$ cat src/rtl/jump_unit_ras.sv
// jump_unit_ras: EX-stage resolver for JAL/JALR with a circular return-address
// stack. Computes target and link, decides rd writeback, applies RAS push/pop
// hints and reports whether the RAS prediction matched a resolved return.
// A single registered output stage hands results to MEM.
//
// Handshake (both sides): a transfer happens on a rising clk edge where valid
// and ready are both high. in_ready = (!out_valid | out_ready) & !flush. While
// out_valid & !out_ready the output fields are held stable. flush drops the
// held result and blocks acceptance for that cycle.
module jump_unit_ras #(
  parameter int XLEN      = 32,
  parameter int RAS_DEPTH = 8,
  parameter int C_EXT     = 0
) (
  input  logic                         clk,
  input  logic                         rst_n,
  input  logic                         flush,
  input  logic                         in_valid,
  output logic                         in_ready,
  input  logic [1:0]                   in_op,
  input  logic [XLEN-1:0]              in_pc,
  input  logic [XLEN-1:0]              in_rs1_val,
  input  logic [XLEN-1:0]              in_imm,
  input  logic [4:0]                   in_rd,
  input  logic [4:0]                   in_rs1,
  output logic                         out_valid,
  input  logic                         out_ready,
  output logic [XLEN-1:0]              out_target,
  output logic [XLEN-1:0]              out_link,
  output logic [4:0]                   out_rd,
  output logic                         out_wen,
  output logic                         out_misalign,
  output logic                         out_illegal,
  output logic [XLEN-1:0]              out_ras_pred,
  output logic                         out_ras_hit,
  output logic [$clog2(RAS_DEPTH):0]   ras_count
);

  localparam int PW = $clog2(RAS_DEPTH);
  localparam int CW = PW + 1;
  localparam logic [CW-1:0] FULL = CW'(RAS_DEPTH);

  // Return-address stack storage and bookkeeping.
  logic [XLEN-1:0] ras_mem [RAS_DEPTH];
  logic [PW-1:0]   ras_ptr;
  logic [PW-1:0]   ptr_m1;

  // Decoded request.
  logic            op_jal;
  logic            op_jalr;
  logic            legal;
  logic [XLEN-1:0] sum_jal;
  logic [XLEN-1:0] sum_jalr;
  logic [XLEN-1:0] target_c;
  logic [XLEN-1:0] link_c;
  logic            misalign_c;
  logic            wen_c;
  logic            rd_link;
  logic            rs1_link;
  logic            push_h;
  logic            pop_h;
  logic            accept;
  logic            upd_ok;
  logic            do_push;
  logic            do_pop;
  logic [XLEN-1:0] pred_c;
  logic            hit_c;

  assign in_ready = (!out_valid || out_ready) && !flush;
  assign accept   = in_valid && in_ready;
  assign ptr_m1   = ras_ptr - PW'(1);

  // Target/link arithmetic, misalignment and writeback decision.
  always_comb begin
    op_jal     = (in_op == 2'd0);
    op_jalr    = (in_op == 2'd1);
    legal      = op_jal || op_jalr;
    sum_jal    = in_pc + in_imm;
    sum_jalr   = (in_rs1_val + in_imm) & ~XLEN'(1);
    target_c   = '0;
    link_c     = '0;
    if (legal) begin
      target_c = op_jal ? sum_jal : sum_jalr;
      link_c   = in_pc + XLEN'(4);
    end
    // With compressed instructions every 2-byte aligned target is legal.
    misalign_c = (C_EXT == 0) ? target_c[1] : 1'b0;
    wen_c      = legal && !misalign_c && (in_rd != 5'd0);
  end

  // RAS hint decode: x1 and x5 are the link registers.
  always_comb begin
    rd_link  = (in_rd == 5'd1) || (in_rd == 5'd5);
    rs1_link = (in_rs1 == 5'd1) || (in_rs1 == 5'd5);
    push_h   = 1'b0;
    pop_h    = 1'b0;
    if (op_jal) begin
      push_h = rd_link;
    end else if (op_jalr) begin
      push_h = rd_link;
      // Pop unless both are link registers and identical (that case is a call).
      pop_h  = rs1_link && (!rd_link || (in_rd != in_rs1));
    end
  end

  // Qualify hints with acceptance; a pop from an empty stack is a no-op.
  always_comb begin
    upd_ok  = accept && legal && !misalign_c;
    do_push = upd_ok && push_h;
    do_pop  = upd_ok && pop_h && (ras_count != '0);
    pred_c  = do_pop ? ras_mem[ptr_m1] : '0;
    hit_c   = do_pop && (pred_c == target_c);
  end

  // RAS state update; pop+push replaces the top entry in place.
  always_ff @(posedge clk) begin
    if (!rst_n) begin
      ras_ptr   <= '0;
      ras_count <= '0;
      for (int i = 0; i < RAS_DEPTH; i++) ras_mem[i] <= '0;
    end else if (do_pop && do_push) begin
      ras_mem[ptr_m1] <= link_c;
    end else if (do_push) begin
      ras_mem[ras_ptr] <= link_c;
      ras_ptr          <= ras_ptr + PW'(1);
      // Saturating count: overflow overwrites the oldest entry silently.
      if (ras_count != FULL) ras_count <= ras_count + CW'(1);
    end else if (do_pop) begin
      ras_ptr   <= ptr_m1;
      ras_count <= ras_count - CW'(1);
    end
  end

  // Output stage: capture on accept, drop on flush, retire when drained.
  always_ff @(posedge clk) begin
    if (!rst_n) begin
      out_valid    <= 1'b0;
      out_target   <= '0;
      out_link     <= '0;
      out_rd       <= '0;
      out_wen      <= 1'b0;
      out_misalign <= 1'b0;
      out_illegal  <= 1'b0;
      out_ras_pred <= '0;
      out_ras_hit  <= 1'b0;
    end else if (flush) begin
      out_valid <= 1'b0;
    end else if (accept) begin
      out_valid    <= 1'b1;
      out_target   <= target_c;
      out_link     <= link_c;
      out_rd       <= in_rd;
      out_wen      <= wen_c;
      out_misalign <= misalign_c;
      out_illegal  <= !legal;
      out_ras_pred <= pred_c;
      out_ras_hit  <= hit_c;
    end else if (out_ready) begin
      out_valid <= 1'b0;
    end
  end

endmodule

$ cat config.mk
export PLATFORM = asap7
export DESIGN_NAME = jump_unit_ras
export DESIGN_NICKNAME = d
export VERILOG_FILES = /design/src/rtl/jump_unit_ras.sv
export SDC_FILE = /design/constraint.sdc
export NUM_CORES = 1
export LEC_CHECK = 0
export BUFFER_PORTS_ARGS = -buffer_cell BUFx2_ASAP7_75t_R
export CAP_MARGIN = 5
export CORE_UTILIZATION = 60
export CORNER = BC
export DETAILED_ROUTE_END_ITERATION = 10
export GPL_TIMING_DRIVEN = 0
export PLACE_DENSITY = 0.87
export REMOVE_ABC_BUFFERS = 1
export SLEW_MARGIN = 10
export SYNTH_ARGS = -nofsm -noshare
export SYNTH_HDL_FRONTEND = slang
export SYNTH_SLANG_ARGS = --single-unit
$ cat constraint.sdc
# times in ps, capacitances in fF
create_clock -name clk -period 930 [get_ports clk]
set_clock_uncertainty 10 [all_clocks]
set_input_delay 46.5 -clock clk [delete_from_list [all_inputs] [get_ports clk]]
set_output_delay 46.5 -clock clk [all_outputs]
set_load 0.5 [all_outputs]
# After elaboration in Yosys (flattened, before gate mapping)
# Memories as Yosys holds them, arrays and structs flattened.
# Cells that the tools add are included.
# Widths: inputs -> output; s select.
# op_classes
add_sub_neg,7
n_eq_ne,9
n_mux,29
bitwise_logic,3
n_reduce_logical,33
# ops
operator,count
$mux 32,6
$add 32x32->32,2
$reduce_or 32->1,2
$add 32x3->32 const B,1
$eq 32x32->1,1
$mux 1,16
$logic_and 1x1->1,12
$mux 3,4
$mux 4,3
$eq 5x1->1 const B,2
$eq 5x3->1 const B,2
$logic_not 1->1,5
$logic_or 1x1->1,5
$ne 5x5->1,1
$reduce_bool 5->1,1
$add 4x1->4 const B,1
$ne 4x4->1 const B,1
$reduce_and 2->1,2
$reduce_bool 2->1,2
$reduce_bool 4->1,1
$sub 4x1->4 const B,1
$add 3x1->3 const B,1
$not 1->1,3
$reduce_and 3->1,1
5 further kinds,5
# word_totals
regBits,113
mem_bits_rw,256
inputBits,113
out_inout_bits,111
wordCells,93
n_memories,1
# mem_list
name,depth,word_bits,rd,rd_ports_with_merged_regs,wr,line_no,source
ras_mem,8,32,1,0,8,44,logic [XLEN-1:0] ras_mem [RAS_DEPTH];

# Logic depth before layout (Yosys ltp)
# Gate-level depths: netlist (run 1).
# logic_depth
depth_word,16
ltp_mapped,15
mapped_depth_nobuf,14

# Least setup slack after synthesis (run 1)
# Ideal clock, no wire load.
# synth_timing
kind,input to register
from,in in_imm[1]
to,reg out_ras_hit
setup_ps,15.4
arrival_ps,398.1
required_ps,904.6
setup_slack_ps,506.5
cell_stages,14
path_buffers,0
cell_sequence,INVx1 -> FAx1 -> OA21x2 -> AO21x1 -> OR3x1 -> AOI211x1 -> INVx1 -> OR4x1 -> OR5x1 -> OR5x1 -> OR5x1 -> OR5x1 -> OR5x1 -> NAND2x1
# synth_between
elab_chain_len,10
word_cells_on_any_way,11
classes_between,add/sub: 2; eq/ne: 1; mux: 3; reduce/logical: 5
# synth_rtl
item,line_no,source
start: declaration,23,"input logic [XLEN-1:0] in_imm,"
$add 32x32->32 (on tied branches),"79, 78",
$mux 32 (*),83,target_c = op_jal ? sum_jal : sum_jalr;
$mux 32 (*),82,if (legal) begin
$logic_not 1->1,108,upd_ok = accept && legal && !misalign_c;
$logic_and 1x1->1,108,
$logic_and 1x1->1 (2 in series),110,do_pop = upd_ok && pop_h && (ras_count != '0);
$mux 32,111,pred_c = do_pop ? ras_mem[ptr_m1] : '0;
$eq 32x32->1,112,hit_c = do_pop && (pred_c == target_c);
$logic_and 1x1->1 (*),112,
end signal: assignment,157,out_ras_hit <= hit_c;
end: declaration,35,"output logic out_ras_hit,"
# Every way passes the cells marked *; elsewhere a longest branch is shown, timed or not.
# A chain may end at the register's enable or synchronous reset.

# Final worst setup path (run 1)
# layout_timing
from,in in_op[1]
to,reg out_ras_hit
# layout_between
elab_chain_len,10
word_cells_on_any_way,15
classes_between,eq/ne: 2; mux: 5; reduce/logical: 8
# layout_rtl
item,line_no,source
start: declaration,20,"input logic [1:0] in_op,"
$logic_not 2->1 or $eq 2x1->1 (tied branches),"75, 76",
$mux 32 or $logic_or 1x1->1 (tied branches),"83, 77",
$mux 32,82,
$logic_not 1->1,108,
$logic_and 1x1->1,108,
$logic_and 1x1->1 (2 in series),110,
$mux 32,111,
$eq 32x32->1,112,
$logic_and 1x1->1 (*),112,
# Marks and branches as above.

==> run metrics, run 1 <==
DIE AREA=664 um2; delay-heaviest family, CP=simple AND/OR/NAND/NOR gates; most frequent cells in the layout=424 x AO21x1, 419 x INVx1, 365 x DFFHQNx1; Top Ports=224; number of vias per cell=8.75; CP cell instances=BUFx2 > INVx2 > NAND2x1 > OR3x1 > AOI211x1 > BUFx6f > BUFx6f > BUFx6f > OA211x2 > XOR2x2 > OR5x1 > OR5x1 > OR5x1 > OR5x1 > OR5x1 > NAND2x1; Yosys top cell by area=DFFHQNx1; nets=3024; first-pass GRT wire length=13000 um; Root Buffer=BUFx8; slew margin rel.=22.5%; area grow syn2layout=5.58%; Crit. End Element=flip-flop; Routed WL=8730 um; diode count=0; RSZ-0062 raised after global routing=false; final instance area=358 um2; initial drt markers=879; std cell rows=87; Slew Limit Fails=0; CP dominant cell by count=OR5x1; htree depth=1; antenna viol nets, final=0; router iterations before antenna repair=5; Post-synth ARST share=0%; crit-path max cell delay=94 ps; Least-Margin Pin Slew=248 ps; worst hold path class=in2reg; area share of the largest cell type after synthesis=31.7%; Slowest cell on crit path=NAND2x1; Total GRT Usage=15.1%; Worst-Skew Late Latency=72 ps; worst path bufs/invs=5; PD cells=3830 nW/um2; WL/cell=2.82 um; worst-case clock buffer depth=3; DR vias=27.1k; Placement Cell Area=347 um2; Setup Buffers After CTS=0; Main synth FF type=DFFHQNx1; synthesized area=339 um2; vias in the first global route=23.9k; run status=finished clean; pin count of the biggest net entering global routing=126; hpwl dp=5850 um; most common cell after layout, fill and taps aside=AO21x1; Reg clk slew, reported paths=13 ps; FMAX=1.74 GHz; initial core utilization=60.8%; Synth cell types=48; synth top area cells=DFFHQNx1 32%, AO21x1 11%, AND3x1 8.2%, AND2x2 5.8%, INVx1 5.4%; Avg Cell Area, Syn=0.119 um2; Peak VDD IR=1840 uV; # fillers=2681; Required @ worst endpoint=978 ps; CTS Buf Count=20; GRT Residual Overflow=0; CP arrival=623 ps; Die Ht=25.8 um; hold slack=4.50 ps; Crit Path Max Fanout=32; Synth Register Bits=368; clock sink count=368; synth warn=1; GPL Wtd Cong=0.630; minimum clock period=575 ps; CP Class=in2reg; Leak Pwr=263 nW; Final period util=61.9%; DR DRC count=0; final hold violation count=0; final setup vio count=0; port bufs=223; Core Box Area=557 um2; post-synthesis sequential area ratio=31.7%; share of cells above drive strength 1=35.6%; CTS tree=done; Die Wd=25.8 um; Max Cap Viol=0; critical path startpoint category=input port; Mapped Cells=2853
final timing paths:
kind / startpoint / endpoint / slack, ps / depth (start not counted)
max: in_op[1] / out_ras_hit$_SDFFE_PN0P_ / 355 / 16
min: in_rd[0] / out_rd[0]$_SDFFE_PN0P_ / 4 / 4
max reg2reg: ras_ptr[1]$_SDFFE_PN0P_ / out_ras_hit$_SDFFE_PN0P_ / 368 / 14
min reg2reg: out_ras_hit$_SDFFE_PN0P_ / out_ras_hit$_SDFFE_PN0P_ / 36 / 2
worst min-delay path, stage by stage:
cell and delay [ps]:
BUFx2 11, INVx1 8, NAND2x1 6, OA211x2 23
synth_stat cells (22+ instances only):
cell,instances
OA222x2,60
OR3x1,28
BUFx2,182
DFFHQNx1,368
OA21x2,43
OA211x2,128
NOR2x1,30
AND3x1,318
NAND2x1,124
INVx1,420
XNOR2x2,65
OR2x2,38
AO221x1,23
MAJx2,46
XOR2x2,104
AO21x1,424
AND4x1,39
AO22x1,22
AND2x2,223
through the flow:
stage               worst slack [ps]  TNS [ps]  std cells  power [mW]  utilization [%]
finish                           355         0       3095        1.37             64.2
detailed placement               240         0       3046       0.897             62.4
floorplan                       92.8         0       2637       0.828                -
global placement                -227     -1940       3034       0.899             61.6
global route                     346         0       3095        1.39             64.2
CTS                              313         0       3092        1.36             64.2
layout make-up:
| type | instances | area, um2 | area share (%) |
|---|---|---|---|
| multi-input cells | 1848 | 196 | 54.8 |
| flip-flops and latches | 368 | 107 | 30.0 |
| repair buffers | 248 | 21.3 | 5.97 |
| inverters | 421 | 18.4 | 5.16 |
| clock buffers | 32 | 8.72 | 2.44 |
| well taps | 174 | 5.07 | 1.42 |
| clock inverters | 4 | 0.598 | 0.167 |
logic make-up (layout without fill, tap and decap cells):
| family | count (synthesis) | count (layout) | synth area share [%] |
|---|---|---|---|
| buffers and inverters | 637 | 705 | 10.5 |
| AND/OR/NAND/NOR | 853 | 853 | 22.8 |
| AO/OA/AOI/OAI | 776 | 776 | 25.1 |
| adder cells (fa/ha/maj) | 50 | 50 | 2.02 |
| XOR/XNOR | 169 | 169 | 8.00 |
| flip-flops | 368 | 368 | 31.7 |
report_power, final:
group | leakage [nW] | total (mW) | internal (mW) | switching [mW]
clock | 8.99 | 0.488 | 0.268 | 0.221
combinational | 193 | 0.272 | 0.135 | 0.137
sequential | 60.7 | 0.610 | 0.605 | 0.00465
per-layer routing:
| layer | vias up | wire, um | track usage (%) |
|---|---|---|---|
| M5 | 4 | 299 | 3.30 |
| M7 | - | 0 | 0 |
| M3 | 2453 | 4200 | 31.0 |
| M6 | 0 | 9 | 0 |
| M2 | 14525 | 2870 | 35.6 |
| M4 | 267 | 1360 | 3.54 |
| M1 | 9818 | - | - |
flip-flops by register name (all words and copies together) (netlist names), 3 cells and up:
| name | cells |
|---|---|
| ras_mem | 256 |
| ras_count | 4 |
| out_target | 32 |
| ras_ptr | 3 |
| out_link | 32 |
| out_ras_pred | 32 |
| out_rd | 5 |
repair_timing:
action / CTS / global route
endpoints found under the setup margin: 0 / 0
hold endpoints to repair: 5 / 0
gates resized for setup: 0 / 0
hold buffers: 10 / 0
Note: power is estimated with default switching activity, not from simulation.
==> run 2, diff against run 1 <==
clock period = 585 ps   (was 930 ps; I/O delays follow)
==> run 2 against run 1 <==
Non-clock buffer count increased by 10. Register-to-register slack got worse by 340 ps. Cell area is 0.19% higher. Critical path depth fell by 3. Worst setup slack worse by 340 ps. Core utilization grew 0.12 points. Highest routed layer is now M7.
==> run metrics, run 2 (synthesis gave the netlist of run 1 again) <==
std cell rows=87 (unchanged); Max Cap Viol=0 (unchanged); DIE AREA=664 um2 (unchanged); Top Ports=224 (unchanged); most frequent cells in the layout=424 x AO21x1, 419 x INVx1, 365 x DFFHQNx1 (unchanged); PD cells=6090 nW/um2 (was 3830 nW/um2); run status=finished clean (unchanged); hold slack=1.50 ps (was 4.50 ps); Die Ht=25.8 um (unchanged); Sw Share=26.5% (was 26.4%); vias in the first global route=24.0k (was 23.9k); final hold violation count=0 (unchanged); P_int=1.60 mW (was 1.01 mW); DR vias=27.2k (was 27.1k); Routed WL=8800 um (was 8730 um); Crit Path Max Fanout=32 (unchanged); Total GRT Usage=15.3% (was 15.1%); most common cell after layout, fill and taps aside=AO21x1 (unchanged); Root Buffer=BUFx8 (unchanged); max reg flops=256 (unchanged); Core Box Area=557 um2 (unchanged); Crit. End Element=flip-flop (unchanged); FMAX=1.74 GHz; diode count=0 (unchanged); final setup TNS=0 ps (unchanged); DR DRC count=0 (unchanged); Setup Buffers After CTS=0 (unchanged); area grow syn2layout=5.78% (was 5.58%); CP Class=in2reg (unchanged); GPL Wtd Cong=0.630 (unchanged); GRT Residual Overflow=0 (unchanged); htree depth=1 (unchanged); Worst-Skew Late Latency=72 ps (about the same); initial drt markers=915 (was 879); CP arrival=624 ps (was 623 ps); number of vias per cell=8.76 (was 8.75); initial core utilization=60.8% (unchanged); clock share of power=35.6% (about the same); Reg power frac=44.4% (was 44.5%); clock sink count=368 (unchanged); Die Wd=25.8 um (unchanged); Reg clk slew, reported paths=20 ps (was 13 ps); CTS resizes=0 (unchanged); WL/cell=2.83 um (was 2.82 um); Leak Pwr=263 nW (about the same); Peak VDD IR=2940 uV (was 1840 uV); first-pass GRT wire length=13100 um (was 13000 um); Least-Margin Pin Slew=276 ps (was 248 ps); Final period util=98.1%; critical path startpoint category=input port (unchanged); Placed Cells=3046 (unchanged); Required @ worst endpoint=635 ps (was 978 ps); antenna viol nets, final=0 (unchanged); pin count of the biggest net entering global routing=126 (unchanged); CTS tree=done (unchanged); router iterations before antenna repair=4 (was 5); fin cells=3106 (was 3095); Slew Limit Fails=0 (unchanged); Largest Register=ras_mem (unchanged); port bufs=223 (unchanged); combinational share of power=20.0% (was 19.9%); nets=3035 (was 3024); worst-case clock buffer depth=3 (unchanged); slew margin rel.=13.9% (was 22.5%); Net Switching=0.578 mW (was 0.362 mW); worst hold path class=in2reg (unchanged); hpwl dp=5850 um (unchanged); CTS Buf Count=20 (unchanged); final setup vio count=0 (unchanged); share of cells above drive strength 1=35.8% (was 35.6%); minimum clock period=574 ps; RSZ-0062 raised after global routing=false (unchanged)
[run 2: changes by cell type in the layout (fill, tap and decap cells not counted), sizes merged]
cell	delta
BUF	+10
AOI211	+1
[run 2: layout make-up]
| type | count | area, um2 |
|---|---|---|
| timing repair buffer | 258 | 21.9 |
| inverter | 421 | 18.4 |
| clock inverter | 4 | 0.598 |
| tap | 174 | 5.07 |
| fill | 2675 | 198 |
| multi-input combinational | 1849 | 196 |
| clock buffer | 32 | 8.72 |
| sequential | 368 | 107 |
[run 2: path summary, 6_finish.rpt]
| kind | startpoint | endpoint | slack (ps) | depth (start not counted) |
|---|---|---|---|---|
| max reg2reg | ras_ptr[1]$_SDFFE_PN0P_ | out_ras_hit$_SDFFE_PN0P_ | 26 | 14 |
| max | in_op[1] | out_ras_hit$_SDFFE_PN0P_ | 11 | 13 |
| min reg2reg | out_ras_hit$_SDFFE_PN0P_ | out_ras_hit$_SDFFE_PN0P_ | 37 | 2 |
| min | rst_n | out_target[27]$_SDFFE_PN0P_ | 2 | 4 |
[run 2: critical path: stages]
cell and delay [ps]:
BUFx2 43, INVx2 66, NAND2x1 94, OR3x1 31
AOI211x1 49, OA211x2 78, XNOR2x2 22, OR5x1 31
OR5x1 33, OR5x1 38, OR5x1 35, OR5x1 35
NAND2x1 9
[run 2: repair_timing]
item,in CTS,in global routing
endpoints found under the setup margin,1,0
endpoints found under the hold margin,73,0
hold buffers,23,0
[run 2: through the flow]
stage	worst slack (ps)	area (um2)	util [%]	power, mW
detailed placement	-88.0	347	62.4	1.43
global route	3.82	358	64.4	2.21
CTS	27.6	358	64.4	2.17
floorplan	-252	322	-	1.32
global placement	-572	343	61.6	1.43
finish	11.1	358	64.4	2.18
[run 2: per-layer routing]
layer	routed length (um)	GRT usage (%)	part of all wire (%)
M7	3	0	0.034
M6	2	0	0.023
M5	297	3.23	3.4
M4	1390	3.86	16
M3	4240	31.4	48
M2	2870	35.6	33
[run 2: power groups by stage]
stage | combinational, mW | clock (mW) | sequential [mW]
3_3_place_gp | 0.425 | 0 | 1.00
4_1_cts | 0.429 | 0.770 | 0.972
2_1_floorplan | 0.315 | 0 | 1.00
3_5_place_dp | 0.424 | 0 | 1.00
5_1_grt | 0.447 | 0.795 | 0.970
6_report | 0.436 | 0.777 | 0.969
==> run 3, diff against run 2 <==
CORE_UTILIZATION = 55   (was 60)
PLACE_DENSITY = 0.81   (was 0.87)
==> run 3 against run 2 <==
Flip-flop and latch count did not move. First-iteration DRC count decreased by 4.0%. Fmax is 2.0% higher. Critical path depth rose by 2. Core utilization fell by 5.6 points. Hold slack improved by 0.86 ps. Largest cell class unchanged. Sequential power hardly changed. Global-route usage down 1.2 points. Worst setup slack better by 11 ps. Via count shrank 0.81%.
==> run metrics, run 3 (synthesis gave the netlist of run 1 again) <==
Crit. End Element=flip-flop (unchanged); DIE AREA=719 um2 (was 664 um2); Required @ worst endpoint=635 ps (about the same); Worst-Skew Late Latency=68 ps (was 72 ps); DR DRC count=0 (unchanged); Crit Path Max Fanout=32 (unchanged); pin count of the biggest net entering global routing=131 (was 126); slew margin rel.=18.4% (was 13.9%); CP cell instances=BUFx2 > INVx2 > NAND2x1 > OR3x1 > AOI211x1 > BUFx6f > BUFx6f > OA211x2 > XNOR2x2 > OR5x1 > OR5x1 > OR5x1 > OR5x1 > OR5x1 > NAND2x1 (was BUFx2 > INVx2 > NAND2x1 > OR3x1 > AOI211x1 > OA211x2 > XNOR2x2 > OR5x1 > OR5x1 > OR5x1 > OR5x1 > OR5x1 > NAND2x1); port bufs=223 (unchanged); Total GRT Usage=14.0% (was 15.3%); GRT Residual Overflow=0 (unchanged); Die Wd=26.8 um (was 25.8 um); vias in the first global route=23.8k (was 24.0k); CTS tree=done (unchanged); initial core utilization=55.6% (was 60.8%); Hold-fix buffers, CTS=24 (was 23); CTS Buf Count=19 (was 20); Largest Register=ras_mem (unchanged); Core Box Area=609 um2 (was 557 um2); initial drt markers=878 (was 915); DR vias=27.0k (was 27.2k); Die Ht=26.8 um (was 25.8 um); final setup vio count=0 (unchanged); WL/cell=2.84 um (was 2.83 um); antenna viol nets, final=0 (unchanged); crit-path max cell delay=93 ps (was 94 ps); Peak VDD IR=3070 uV (was 2940 uV); nets=3038 (was 3035); Root Buffer=BUFx8 (unchanged); number of vias per cell=8.67 (was 8.76); clock sink count=368 (unchanged); routing usage on M3=28.0% (was 31.4%); worst-case clock buffer depth=3 (unchanged); PD cells=5830 nW/um2 (was 6090 nW/um2); htree depth=1 (unchanged); RSZ-0062 raised after global routing=false (unchanged); routed wl M4=1270 um (was 1390 um); Slowest cell on crit path=NAND2x1 (unchanged); M2 Use GR=33.7% (was 35.6%); run status=finished clean (unchanged); CP Class=in2reg (unchanged); router iterations before antenna repair=6 (was 4); diode count=0 (unchanged); Top Ports=224 (unchanged); Slew Limit Fails=0 (unchanged); Final period util=96.2% (was 98.1%); area occupied by multi-input gates=196 um2 (about the same); most frequent cells in the layout=424 x AO21x1, 419 x INVx1, 365 x DFFHQNx1 (unchanged); Leak Pwr=262 nW (was 263 nW); max reg flops=256 (unchanged); GRT busiest layer=M2 (unchanged); share of cells above drive strength 1=35.8% (about the same); CP dominant cell by count=OR5x1 (unchanged); area grow syn2layout=5.59% (was 5.78%); GRT M4 Usage=3.49% (was 3.86%); FMAX=1.78 GHz (was 1.74 GHz); final setup TNS=0 ps (unchanged); critical path startpoint category=input port (unchanged); Least-Margin Pin Slew=261 ps (was 276 ps); Reg clk slew, reported paths=22 ps (was 20 ps); most common cell after layout, fill and taps aside=AO21x1 (unchanged); hpwl dp=6010 um (was 5850 um); minimum clock period=563 ps (was 574 ps); GPL Wtd Cong=0.640 (was 0.630); first-pass GRT wire length=13000 um (was 13100 um); CTS resizes=0 (unchanged); # fillers=3093 (was 2675); worst hold path class=in2reg (unchanged); FF/Latch Area=107 um2 (unchanged); CP arrival=612 ps (was 624 ps); Max Cap Viol=0 (unchanged); final hold violation count=0 (unchanged); Routed WL=8860 um (was 8800 um); fin util=58.7% (was 64.4%); M2 Routed Length=3080 um (was 2870 um); std cell rows=91 (was 87); M3 Routed Length=4200 um (was 4240 um); Setup Buffers After CTS=0 (unchanged)
## run 3: cell count changes in the layout (fill, tap and decap cells not counted), sizes merged
cell / change
INV: +3
AOI211: -1
BUF: -1
## run 3: critical path, delay by kind of cell
family	cells	cell delay, ps
simple gates	8	296
buf+inv	4	164
compound gates	2	71
xor+xnor	1	21
## run 3: area by class of cell
cell class | count | area share (%)
clock buffers | 26 | 1.94
clock inverters | 7 | 0.245
inverters | 421 | 5.16
multi-input cells | 1848 | 54.8
flip-flops and latches | 368 | 30.0
well taps | 182 | 1.48
repair buffers | 263 | 6.32
## run 3: final timing paths
path | startpoint | to | slack [ps] | depth (start not counted)
max | in_op[1] | out_ras_hit$_SDFFE_PN0P_ | 22 | 15
min | in_pc[1] | ras_mem[0][1]$_SDFFCE_PN0P_ | 2 | 4
max reg2reg | ras_ptr[1]$_SDFFE_PN0P_ | out_ras_hit$_SDFFE_PN0P_ | 23 | 15
min reg2reg | out_ras_hit$_SDFFE_PN0P_ | out_ras_hit$_SDFFE_PN0P_ | 35 | 2
## run 3: power breakdown
group	internal (mW)	switching, mW
logic	0.216	0.219
registers	0.962	0.00741
clock network	0.341	0.342
## run 3: layer usage
| metal | vias to the layer above | share of wire, % |
|---|---|---|
| M7 | - | 0.068 |
| M6 | 2 | 0 |
| M5 | 4 | 3.4 |
| M4 | 245 | 14 |
| M3 | 2333 | 47 |
| M2 | 14571 | 35 |
| M1 | 9844 | - |
## run 3: metrics by stage
| stage | std cells | worst slack (ps) | hold WS (ps) | area (um2) | power, mW |
|---|---|---|---|---|---|
| after detailed placement | 3058 | -39.9 | 35.0 | 348 | 1.43 |
| after global routing | 3115 | 12.8 | 3.00 | 358 | 2.12 |
| final | 3115 | 22.4 | 2.37 | 358 | 2.09 |
| after floorplan | 2637 | -252 | 19.5 | 322 | 1.32 |
| after CTS | 3115 | 32.6 | 0.918 | 358 | 2.08 |
| after global placement | 3042 | -575 | 34.4 | 343 | 1.43 |
